File: config.mk
export PLATFORM = asap7
export DESIGN_NAME = code_lock_prober
export DESIGN_NICKNAME = d
export VERILOG_FILES = /design/src/rtl/code_lock_pkg.sv /design/src/rtl/code_lock_prober.sv
export SDC_FILE = /design/constraint.sdc
export NUM_CORES = 1
export LEC_CHECK = 0
export BUFFER_PORTS_ARGS = -buffer_cell BUFx3_ASAP7_75t_R
export CAP_MARGIN = 40
export CORE_UTILIZATION = 40
export CORNER = BC
export CTS_CLUSTER_DIAMETER = 8
export DETAILED_ROUTE_END_ITERATION = 8
export GPL_ROUTABILITY_DRIVEN = 0
export PLACE_DENSITY = 0.67
export REMOVE_ABC_BUFFERS = 1
export SLEW_MARGIN = 20
export SYNTH_ARGS = -nofsm -noshare
export SYNTH_HDL_FRONTEND = slang
export SYNTH_SLANG_ARGS = --single-unit
File: constraint.sdc
# times in ps, capacitances in fF
create_clock -name clk -period 185 [get_ports clk]
set_clock_uncertainty 5 [all_clocks]
set_input_delay 37 -clock clk [delete_from_list [all_inputs] [get_ports clk]]
set_output_delay 37 -clock clk [all_outputs]
set_load 3 [all_outputs]
File: src/rtl/code_lock_pkg.sv
// Shared constants and state encoding for the 4-bit code-lock interface.
package code_lock_pkg;

  localparam int CODE_W    = 4;
  localparam int ATTEMPT_W = 5;

  localparam logic [CODE_W-1:0] CODE_LAST = '1;

  typedef enum logic [2:0] {
    S_IDLE,
    S_PRESENT,
    S_TRY,
    S_WAIT_READY,
    S_DONE,
    S_FAIL
  } probe_state_t;

endpackage

File: src/rtl/code_lock_prober.sv
// Sequential initiator for the code-lock responder: sweeps candidate codes
// 0..15, holds each for SETTLE cycles, strobes try_out for one cycle and
// samples lock_match. Waits out responder lockout, bounded by WAIT_MAX.
module code_lock_prober
  import code_lock_pkg::*;
#(
  parameter int SETTLE   = 1,
  parameter int WAIT_MAX = 255
) (
  input  logic                 clk,
  input  logic                 rst_n,
  input  logic                 start,
  input  logic                 abort,
  input  logic                 lock_ready,
  input  logic                 lock_match,
  output logic [CODE_W-1:0]    code_out,
  output logic                 try_out,
  output logic                 busy,
  output logic                 found,
  output logic                 fail,
  output logic                 timeout,
  output logic [CODE_W-1:0]    result,
  output logic [ATTEMPT_W-1:0] attempts
);

  localparam int SET_W = (SETTLE > 1) ? $clog2(SETTLE) : 1;
  localparam logic [SET_W-1:0] SETTLE_LOAD = SET_W'(SETTLE - 1);
  localparam logic [7:0]       WAIT_LAST   = 8'(WAIT_MAX - 1);

  probe_state_t         state, state_d;
  logic [CODE_W-1:0]    code_q, code_d;
  logic [CODE_W-1:0]    result_q, result_d;
  logic [ATTEMPT_W-1:0] att_q, att_d;
  logic [SET_W-1:0]     settle_q, settle_d;
  logic [7:0]           wait_q, wait_d;
  logic                 tmo_q, tmo_d;

  // State and datapath registers; async reset returns every output to idle.
  always_ff @(posedge clk or negedge rst_n) begin
    if (!rst_n) begin
      state    <= S_IDLE;
      code_q   <= '0;
      result_q <= '0;
      att_q    <= '0;
      settle_q <= '0;
      wait_q   <= '0;
      tmo_q    <= 1'b0;
    end else begin
      state    <= state_d;
      code_q   <= code_d;
      result_q <= result_d;
      att_q    <= att_d;
      settle_q <= settle_d;
      wait_q   <= wait_d;
      tmo_q    <= tmo_d;
    end
  end

  // Next-state and datapath updates; abort wins over everything else.
  always_comb begin
    state_d  = state;
    code_d   = code_q;
    result_d = result_q;
    att_d    = att_q;
    settle_d = settle_q;
    wait_d   = wait_q;
    tmo_d    = tmo_q;
    if (abort) begin
      state_d = S_IDLE;
      tmo_d   = 1'b0;
    end else begin
      case (state)
        S_IDLE, S_DONE, S_FAIL: begin
          if (start) begin
            state_d  = S_PRESENT;
            code_d   = '0;
            att_d    = '0;
            tmo_d    = 1'b0;
            settle_d = SETTLE_LOAD;
          end
        end
        S_PRESENT: begin
          if (settle_q == '0) begin
            if (lock_ready) begin
              state_d = S_TRY;
            end else begin
              state_d = S_WAIT_READY;
              wait_d  = '0;
            end
          end else begin
            settle_d = settle_q - 1'b1;
          end
        end
        S_WAIT_READY: begin
          wait_d = wait_q + 1'b1;
          if (lock_ready) begin
            state_d = S_TRY;
          end else if (wait_q == WAIT_LAST) begin
            state_d = S_FAIL;
            tmo_d   = 1'b1;
          end
        end
        S_TRY: begin
          att_d = att_q + 1'b1;
          if (lock_match) begin
            state_d  = S_DONE;
            result_d = code_q;
          end else if (code_q == CODE_LAST) begin
            // Last candidate missed: stop here rather than wrap to 0.
            state_d = S_FAIL;
            tmo_d   = 1'b0;
          end else begin
            state_d  = S_PRESENT;
            code_d   = code_q + 1'b1;
            settle_d = SETTLE_LOAD;
          end
        end
        default: state_d = S_IDLE;
      endcase
    end
  end

  // Status outputs are pure state decodes so reset drops them at once.
  assign try_out  = (state == S_TRY);
  assign busy     = (state == S_PRESENT) || (state == S_TRY) || (state == S_WAIT_READY);
  assign found    = (state == S_DONE);
  assign fail     = (state == S_FAIL);
  assign timeout  = tmo_q;
  assign code_out = code_q;
  assign result   = result_q;
  assign attempts = att_q;

endmodule

; ---- Word-level counts from Yosys, hierarchy flattened
; Cells that the tools add are included.
[classes]
muxes = 29
n_eq_ne = 19
reduce_logical = 15
addsub = 4
shift = 0
magnitude_cmp = 0
div_mod_pow = 0
n_bitwise = 1
n_mul = 0
[ops]
columns = op, n
row1 = $mux W3, 7
row2 = $mux W8, 2
row3 = $pmux W8 S2, 1
row4 = $ne A3 B3 Y1 const B, 5
row5 = $mux W4, 3
row6 = $pmux W3 S4, 1
row7 = $mux W1, 10
row8 = $ne A2 B2 Y1 const B, 5
row9 = $pmux W5 S2, 1
row10 = $reduce_and A5 Y1, 2
row11 = $reduce_and A3 Y1, 3
row12 = $add A8 B1 Y8 const B, 1
row13 = $eq A8 B8 Y1 const B, 1
row14 = $pmux W4 S2, 1
row15 = $eq A3 B2 Y1 const B, 2
row16 = $eq A3 B3 Y1 const B, 2
row17 = $pmux W1 S3, 2
row18 = $reduce_and A6 Y1, 1
row19 = $add A5 B1 Y5 const B, 1
row20 = $mux W5, 1
row21 = $add A4 B1 Y4 const B, 1
row22 = $eq A4 B4 Y1 const B, 1
row23 = $ne A4 B4 Y1 const B, 1
row24 = $reduce_and A4 Y1, 1
row25 = 10 further kinds, 12
[totals]
elab_cells = 75
output_inout_bits = 18
reg_bits = 26
romBits = 0
latchBits = 0
mem_bits_rw = 0
inputBits = 6
memories = 0

; ---- Depth between registers and ports, before layout
; Gate-level depths: netlist (run 1).
[depth]
ltp_word = 5
mapped_depth = 6
ltp_nobuf = 5

; ---- Worst setup path before layout (run 1)
; No wires, ideal clock.
[synth_timing]
path_kind = reg2reg
start = reg wait_q[2]
end = reg wait_q[7]
n_path_buf = 0
arrival_ps = 161.3
setup_slack_ps = 3.7
setup_time_ps = 15.1
period_less_slack_ps = 181.3
path_stages_with_launch = 6
t_required_ps = 164.9
cell_sequence = DFFASRHQNx1 OR4x2 OR3x1 OR2x2 OA21x2 NOR2x2
[synth_via]
elab_chain_len = 2
[synth_rtl]
columns = item, line_no
row1 = "start, declared", code_lock_prober.sv:35  ; logic [7:0] wait_q, wait_d;
row2 = "start signal, assigned", code_lock_prober.sv:54  ; wait_q <= wait_d;
row3 = $add A8 B1 Y8, code_lock_prober.sv:95  ; wait_d = wait_q + 1'b1;
row4 = $pmux W8 S2, code_lock_prober.sv:72  ; case (state)
; Every way passes these cells.
; A chain may end at the register's enable or synchronous reset.

; ---- Final worst setup path (run 1)
[layout_timing]
start = reg state[0]
end = out busy
[layout_via]
elab_chain_len = 3
word_cells_on_any_way = 5
classes_between = 3 x eq/ne / 2 x reduce/logical
[layout_rtl]
columns = item, line_no
row1 = "start, declared", code_lock_prober.sv:30  ; probe_state_t state, state_d;
row2 = "start signal, assigned", code_lock_prober.sv:49  ; state <= state_d;
row3 = $eq A3 B1 Y1 or $eq A3 B2 Y1 (tied branches), code_lock_prober.sv:125  ; assign busy = (state == S_PRESENT) || (state == S_TRY) || (state == S_WAIT_READY);
row4 = $logic_or A1 B1 Y1, code_lock_prober.sv:125
row5 = $logic_or A1 B1 Y1 *, code_lock_prober.sv:125
row6 = "end, declared", code_lock_prober.sv:18  ; output logic busy,
; Every way passes the cells marked *; elsewhere a longest branch is shown, timed or not.

==> results of run 1 <==
[area by class of cell]
cell class	instances	area, um^2	share of cell area
clock buffers	4	0.292	0.00952
inverters	25	1.20	0.0390
multi-input cells	110	11.4	0.373
flip-flops and latches	25	9.48	0.309
well taps	54	1.57	0.0514
tie cells	25	1.09	0.0357
repair buffers	58	5.57	0.182
[cells in the mapped netlist, drive strengths merged]
cell	count	area share
AND3	9	0.035
DFFASRHQN	25	0.42
AND4	3	0.014
AND2	8	0.031
NAND2	10	0.039
AO21	14	0.056
AND5	1	0.0052
INV	25	0.052
NOR2	6	0.028
OR2	10	0.040
AOI211	3	0.023
AO211	1	0.010
OA21	13	0.059
OR3	11	0.043
TIEHI	1	0.0019
AO32	3	0.016
AOI21	2	0.010
OR4	5	0.024
OAI21	6	0.031
NOR3	1	0.0071
BUF	6	0.031
OAI22	1	0.0065
OR5	3	0.016
[worst max path at each step]
stage / start / end / slack, ps / cells past startpoint
6_report: state[0]$_DFFE_PN0P_ / busy / -18 / 4
5_1_grt: state[1]$_DFFE_PN0P_ / fail / -22 / 4
4_1_cts: state[1]$_DFFE_PN0P_ / try_out / -20 / 4
3_5_place_dp: wait_q[1]$_DFFE_PN0P_ / state[2]$_DFFE_PN0P_ / 4 / 5
3_3_place_gp: wait_q[1]$_DFFE_PN0P_ / state[2]$_DFFE_PN0P_ / 5 / 5
2_1_floorplan: state[1]$_DFFE_PN0P_ / code_out[1]$_DFFE_PN0P_ / -33 / 5
[flip-flops by register name, summed over array words and instances (netlist names)]
register / cells
code_out: 4
result: 4
wait_q: 8
timeout: 1
attempts: 5
state: 3
[power breakdown]
part | total [mW] | internal (mW) | leakage (nW) | switching, mW
clock network | 0.0911 | 0.0291 | 0.174 | 0.0619
logic | 0.337 | 0.175 | 15.3 | 0.162
registers | 0.261 | 0.226 | 2.69 | 0.0347
[routing by layer]
layer / global-route usage / share of wire / vias to the layer above
M7: 0 / 0 / -
M6: 0 / 0 / 0
M5: 0.0245 / 0.036 / 0
M4: 0.0175 / 0.089 / 21
M3: 0.122 / 0.48 / 92
M2: 0.145 / 0.39 / 970
M1: - / - / 706
[per-stage QoR]
stage                      util  cells
after floorplan               -    185
after global placement    0.520    282
after detailed placement  0.520    282
after CTS                 0.543    293
after global routing      0.564    301
final                     0.564    301
[timing repair]
action	in CTS	in global routing
hold buffers	1	0
pin swaps	12	12
setup buffers	5	8
setup endpoints to repair	4	23
hold endpoints to repair	25	0
resized for setup	8	10
cloned	1	0
[worst reg2reg max path, stage delays in order, from the launching register on]
cell	delay (ps)
DFFASRHQNx1	58
BUFx3	21
BUFx6f	12
BUFx6f	12
AO21x2	22
OR5x1	43
NAND2x1	13
OAI22x1	10
[cells by family after synthesis]
family | after synthesis | synth area share
flops | 25 | 0.421
buf+inv | 31 | 0.0835
compound gates | 43 | 0.212
other cells | 1 | 0.00194
simple gates | 67 | 0.282
==> results.cfg, run 1 <==
[sta]
final-setup-viol-count = 25
fmax_mhz = 4930
rsz0062_at_grt = yes
period_minus_slack_ps = 203
timing.final.ws_setup_ps = -17.7
tns_ps = -211
finalHoldViolCount = 0
slew_headroom = 0.816
finalMaxSlewViolations = 0
worst_pin_slew_ps = 59.0
whs_ps = 5.74
period_share = 1.10

[critical_path]
critPathCaptureType = output pin
ff2ff_path_depth = 7
cp_max_fo = 5
worstReg2RegStart = state[1]$_DFFE_PN0P_
critical_path.cell_chain = BUFx3 -> NAND2x2 -> AND2x4 -> BUFx6f
slowest_delay_ps = 61
start_kind = register
cp_top_family = flip-flops
r2r_end = attempts[4]$_DFFE_PN0P_
slowest_stage = DFFASRHQNx1
worstPathArrival_ps = 161
cp.required_ps = 143
path_class = register to output pin
crit_buf_inv = 2
regToRegSetupSlack_ps = -15

[final_layout]
num_antenna_cells = 0
final_area_um2 = 30.6
nets = 254
final_common_cell = BUFx3
final_cell_mix = 47 x BUFx3, 25 x DFFASRHQNx1, 25 x TIEHIx1, 21 x INVx1, 13 x OA21x2
fillers = 296
areaGrowthSynthToFinish_pct = 36.1
drive_gt1_frac = 0.441

[drt]
vias = 1789
wl_m4_um = 40
drtIter0Drc = 51
ant_nets = 0
vias_per_cell = 5.94
wl_per_cell_um = 1.49
wirelength_um = 447
drc = 0
firstDrtPassIters = 2
route.m3.wl_um = 215
wl_m2_um = 174

[global_route]
gr-usage-all-layers = 0.0634
first_global_vias = 1682
gr-total-overflow = 0
grt_pass1_wl_um = 727
grt_max_degree = 26

[floorplan]
io_pins = 24
die_h_um = 9.50
fp.dieW_um = 9.50
die-area_um2 = 90.3
core_um2 = 54.3
initial_core_util = 0.414
num_rows = 27

[clocking]
cts_buffers = 3
clkSinkCount = 25
root_buffer = BUFx2
cts_buffer_depth = 2
htreeDepth = 1
clock_latency_ps = 37
cts_tree = built
clk_pin_slew_ps = 31

[yosys]
avgSynthCellArea_um2 = 0.135
postSynthCellCount = 167
ys_seq_elements = 25
syn_area_um2 = 22.5
ys_seq_area_frac = 0.421
yosysWarnings = 1
synth_cell_types = 31

[power]
p_per_area_mw_per_mm2 = 22500
power_uw = 689
p_leak_nw = 18.1
ir_drop_uv = 4020

[placement]
placed_area_um2 = 28.3
portBuffers = 23
dp_hpwl_um = 339
place_ws_ps = 3.53

[run_status]
status = finished, violations left
violations = setup timing

[worst_hold_path]
hold_path.class = primary input to async pin

[job]
maxCapViolations = 0
Note: power is estimated with default switching activity, not from simulation.
==> run 2: changes to the inputs <==
- PLACE_DENSITY: 0.67 -> 0.62
- clock period: 185 -> 230 ps (I/O delays scaled with it)
==> results.cfg, run 2 (synthesis gave the netlist of run 1 again) <==
[run_status]
status = finished, final reports clean

[final_layout]
drive_gt1_frac = 0.335
multi_input_area_um2 = 11.1
areaGrowthSynthToFinish_pct = 20.3
largest_register_ff_count = 8
num_antenna_cells = 0
fillers = 287
utilization = 0.498
final_cell_mix = 25 x DFFASRHQNx1, 25 x TIEHIx1, 25 x BUFx3, 22 x INVx1, 13 x OA21x2
nets = 222
largest_register = wait_q
seqCellArea_um2 = 9.48

[drt]
firstDrtPassIters = 3
wl_per_cell_um = 1.55
ant_nets = 0
wl_m2_um = 179
drtIter0Drc = 30
wl_m4_um = 32
vias = 1640
drc = 0
route.m3.wl_um = 196
vias_per_cell = 6.10
wirelength_um = 416

[global_route]
gr-total-overflow = 0
grt_use_m4 = 0.0193
grt_pass1_wl_um = 687
first_global_vias = 1464
gr-usage-all-layers = 0.0592
grt_max_degree = 26
busiest_layer = M2
gr-usage-m3 = 0.113
grtUsagem2 = 0.142

[clocking]
cts_buffer_depth = 2
clkSinkCount = 25
clock_latency_ps = 36
htreeDepth = 1
cts_hold_buffers = 0
root_buffer = BUFx2
clk_pin_slew_ps = 30
cts_buffers = 3
cts_tree = built

[sta]
tns_ps = 0
worst_pin_slew_ps = 70.2
slew_headroom = 0.781
period_share = 0.954
rsz0062_at_grt = no
finalHoldViolCount = 0
period_minus_slack_ps = 219
timing.final.ws_setup_ps = 10.6
final-setup-viol-count = 0
fmax_mhz = 4560
finalMaxSlewViolations = 0

[critical_path]
crit_start = state[1]$_DFFE_PN0P_
critPathCaptureType = output pin
start_kind = register
path_class = register to output pin
worstReg2RegStart = state[2]$_DFFE_PN0P_
worstPathArrival_ps = 168
cp_max_fo = 9
cp.required_ps = 179

[placement]
dp_hpwl_um = 323
portBuffers = 23
place_ws_ps = 37.2

[power]
p_leak_nw = 13.7
p_per_area_mw_per_mm2 = 18700
ir_drop_uv = 3630

[worst_hold_path]
hold_path.class = primary input to async pin

[floorplan]
die-area_um2 = 90.3
num_rows = 27
io_pins = 24
die_h_um = 9.50
fp.dieW_um = 9.50
core_um2 = 54.3
initial_core_util = 0.414

[job]
maxCapViolations = 0
run 2: changes by cell type in the layout (fill, tap and decap cells not counted), sizes merged:
cell and delta:
BUF -32
run 2: stage by stage:
step           power, mW  hold slack [ps]  instances  cell area [um^2]
6_report           0.505             4.03        269              27.1
3_3_place_gp       0.434             35.0        264              26.6
5_1_grt            0.524             3.42        269              27.1
3_5_place_dp       0.437             35.0        264              26.6
4_1_cts            0.508             4.18        268              26.9
2_1_floorplan      0.373             24.1        185              22.9
run 2: critical path, cell delays in order, from the launching register on:
cell and delay [ps]:
DFFASRHQNx1 54, BUFx6f 18, INVx3 7, AND3x2 31, BUFx3 20
run 2: area by class of cell:
class                           count  area share
Timing Repair Buffer               26      0.0862
Tie cell                           25      0.0404
Tap cell                           54      0.0582
Inverter                           25      0.0436
Sequential cell                    25       0.350
Multi-Input combinational cell    110       0.411
Clock buffer                        4      0.0108
run 2: final timing paths:
path | slack [ps] | to | depth (start not counted)
worst max-delay path | 11 | try_out | 4
worst min-delay path | 4 | result[1]$_DFFE_PN0P_ | 1
worst max register to register | 32 | code_out[3]$_DFFE_PN0P_ | 4
worst min register to register | 35 | timeout$_DFFE_PN0P_ | 1
max in group asynchronous | 200 | wait_q[4]$_DFFE_PN0P_ | 1
min in group clk | 26 | state[0]$_DFFE_PN0P_ | 3
run 2: report_power, final:
part | internal [mW] | total [mW] | switching, mW
clock network | 0.0234 | 0.0715 | 0.0481
logic | 0.104 | 0.214 | 0.110
registers | 0.182 | 0.220 | 0.0385
run 2: repair_timing:
item	in CTS	in global routing
gates resized for setup	0	1
setup buffers	0	1
setup endpoints to repair	0	2
run 2: routing by layer:
| metal | vias to the layer above | share of wire |
|---|---|---|
| M1 | 642 | - |
| M2 | 902 | 0.43 |
| M3 | 84 | 0.47 |
| M4 | 12 | 0.077 |
| M5 | 0 | 0.017 |
| M6 | 0 | 0 |
| M7 | - | 0 |
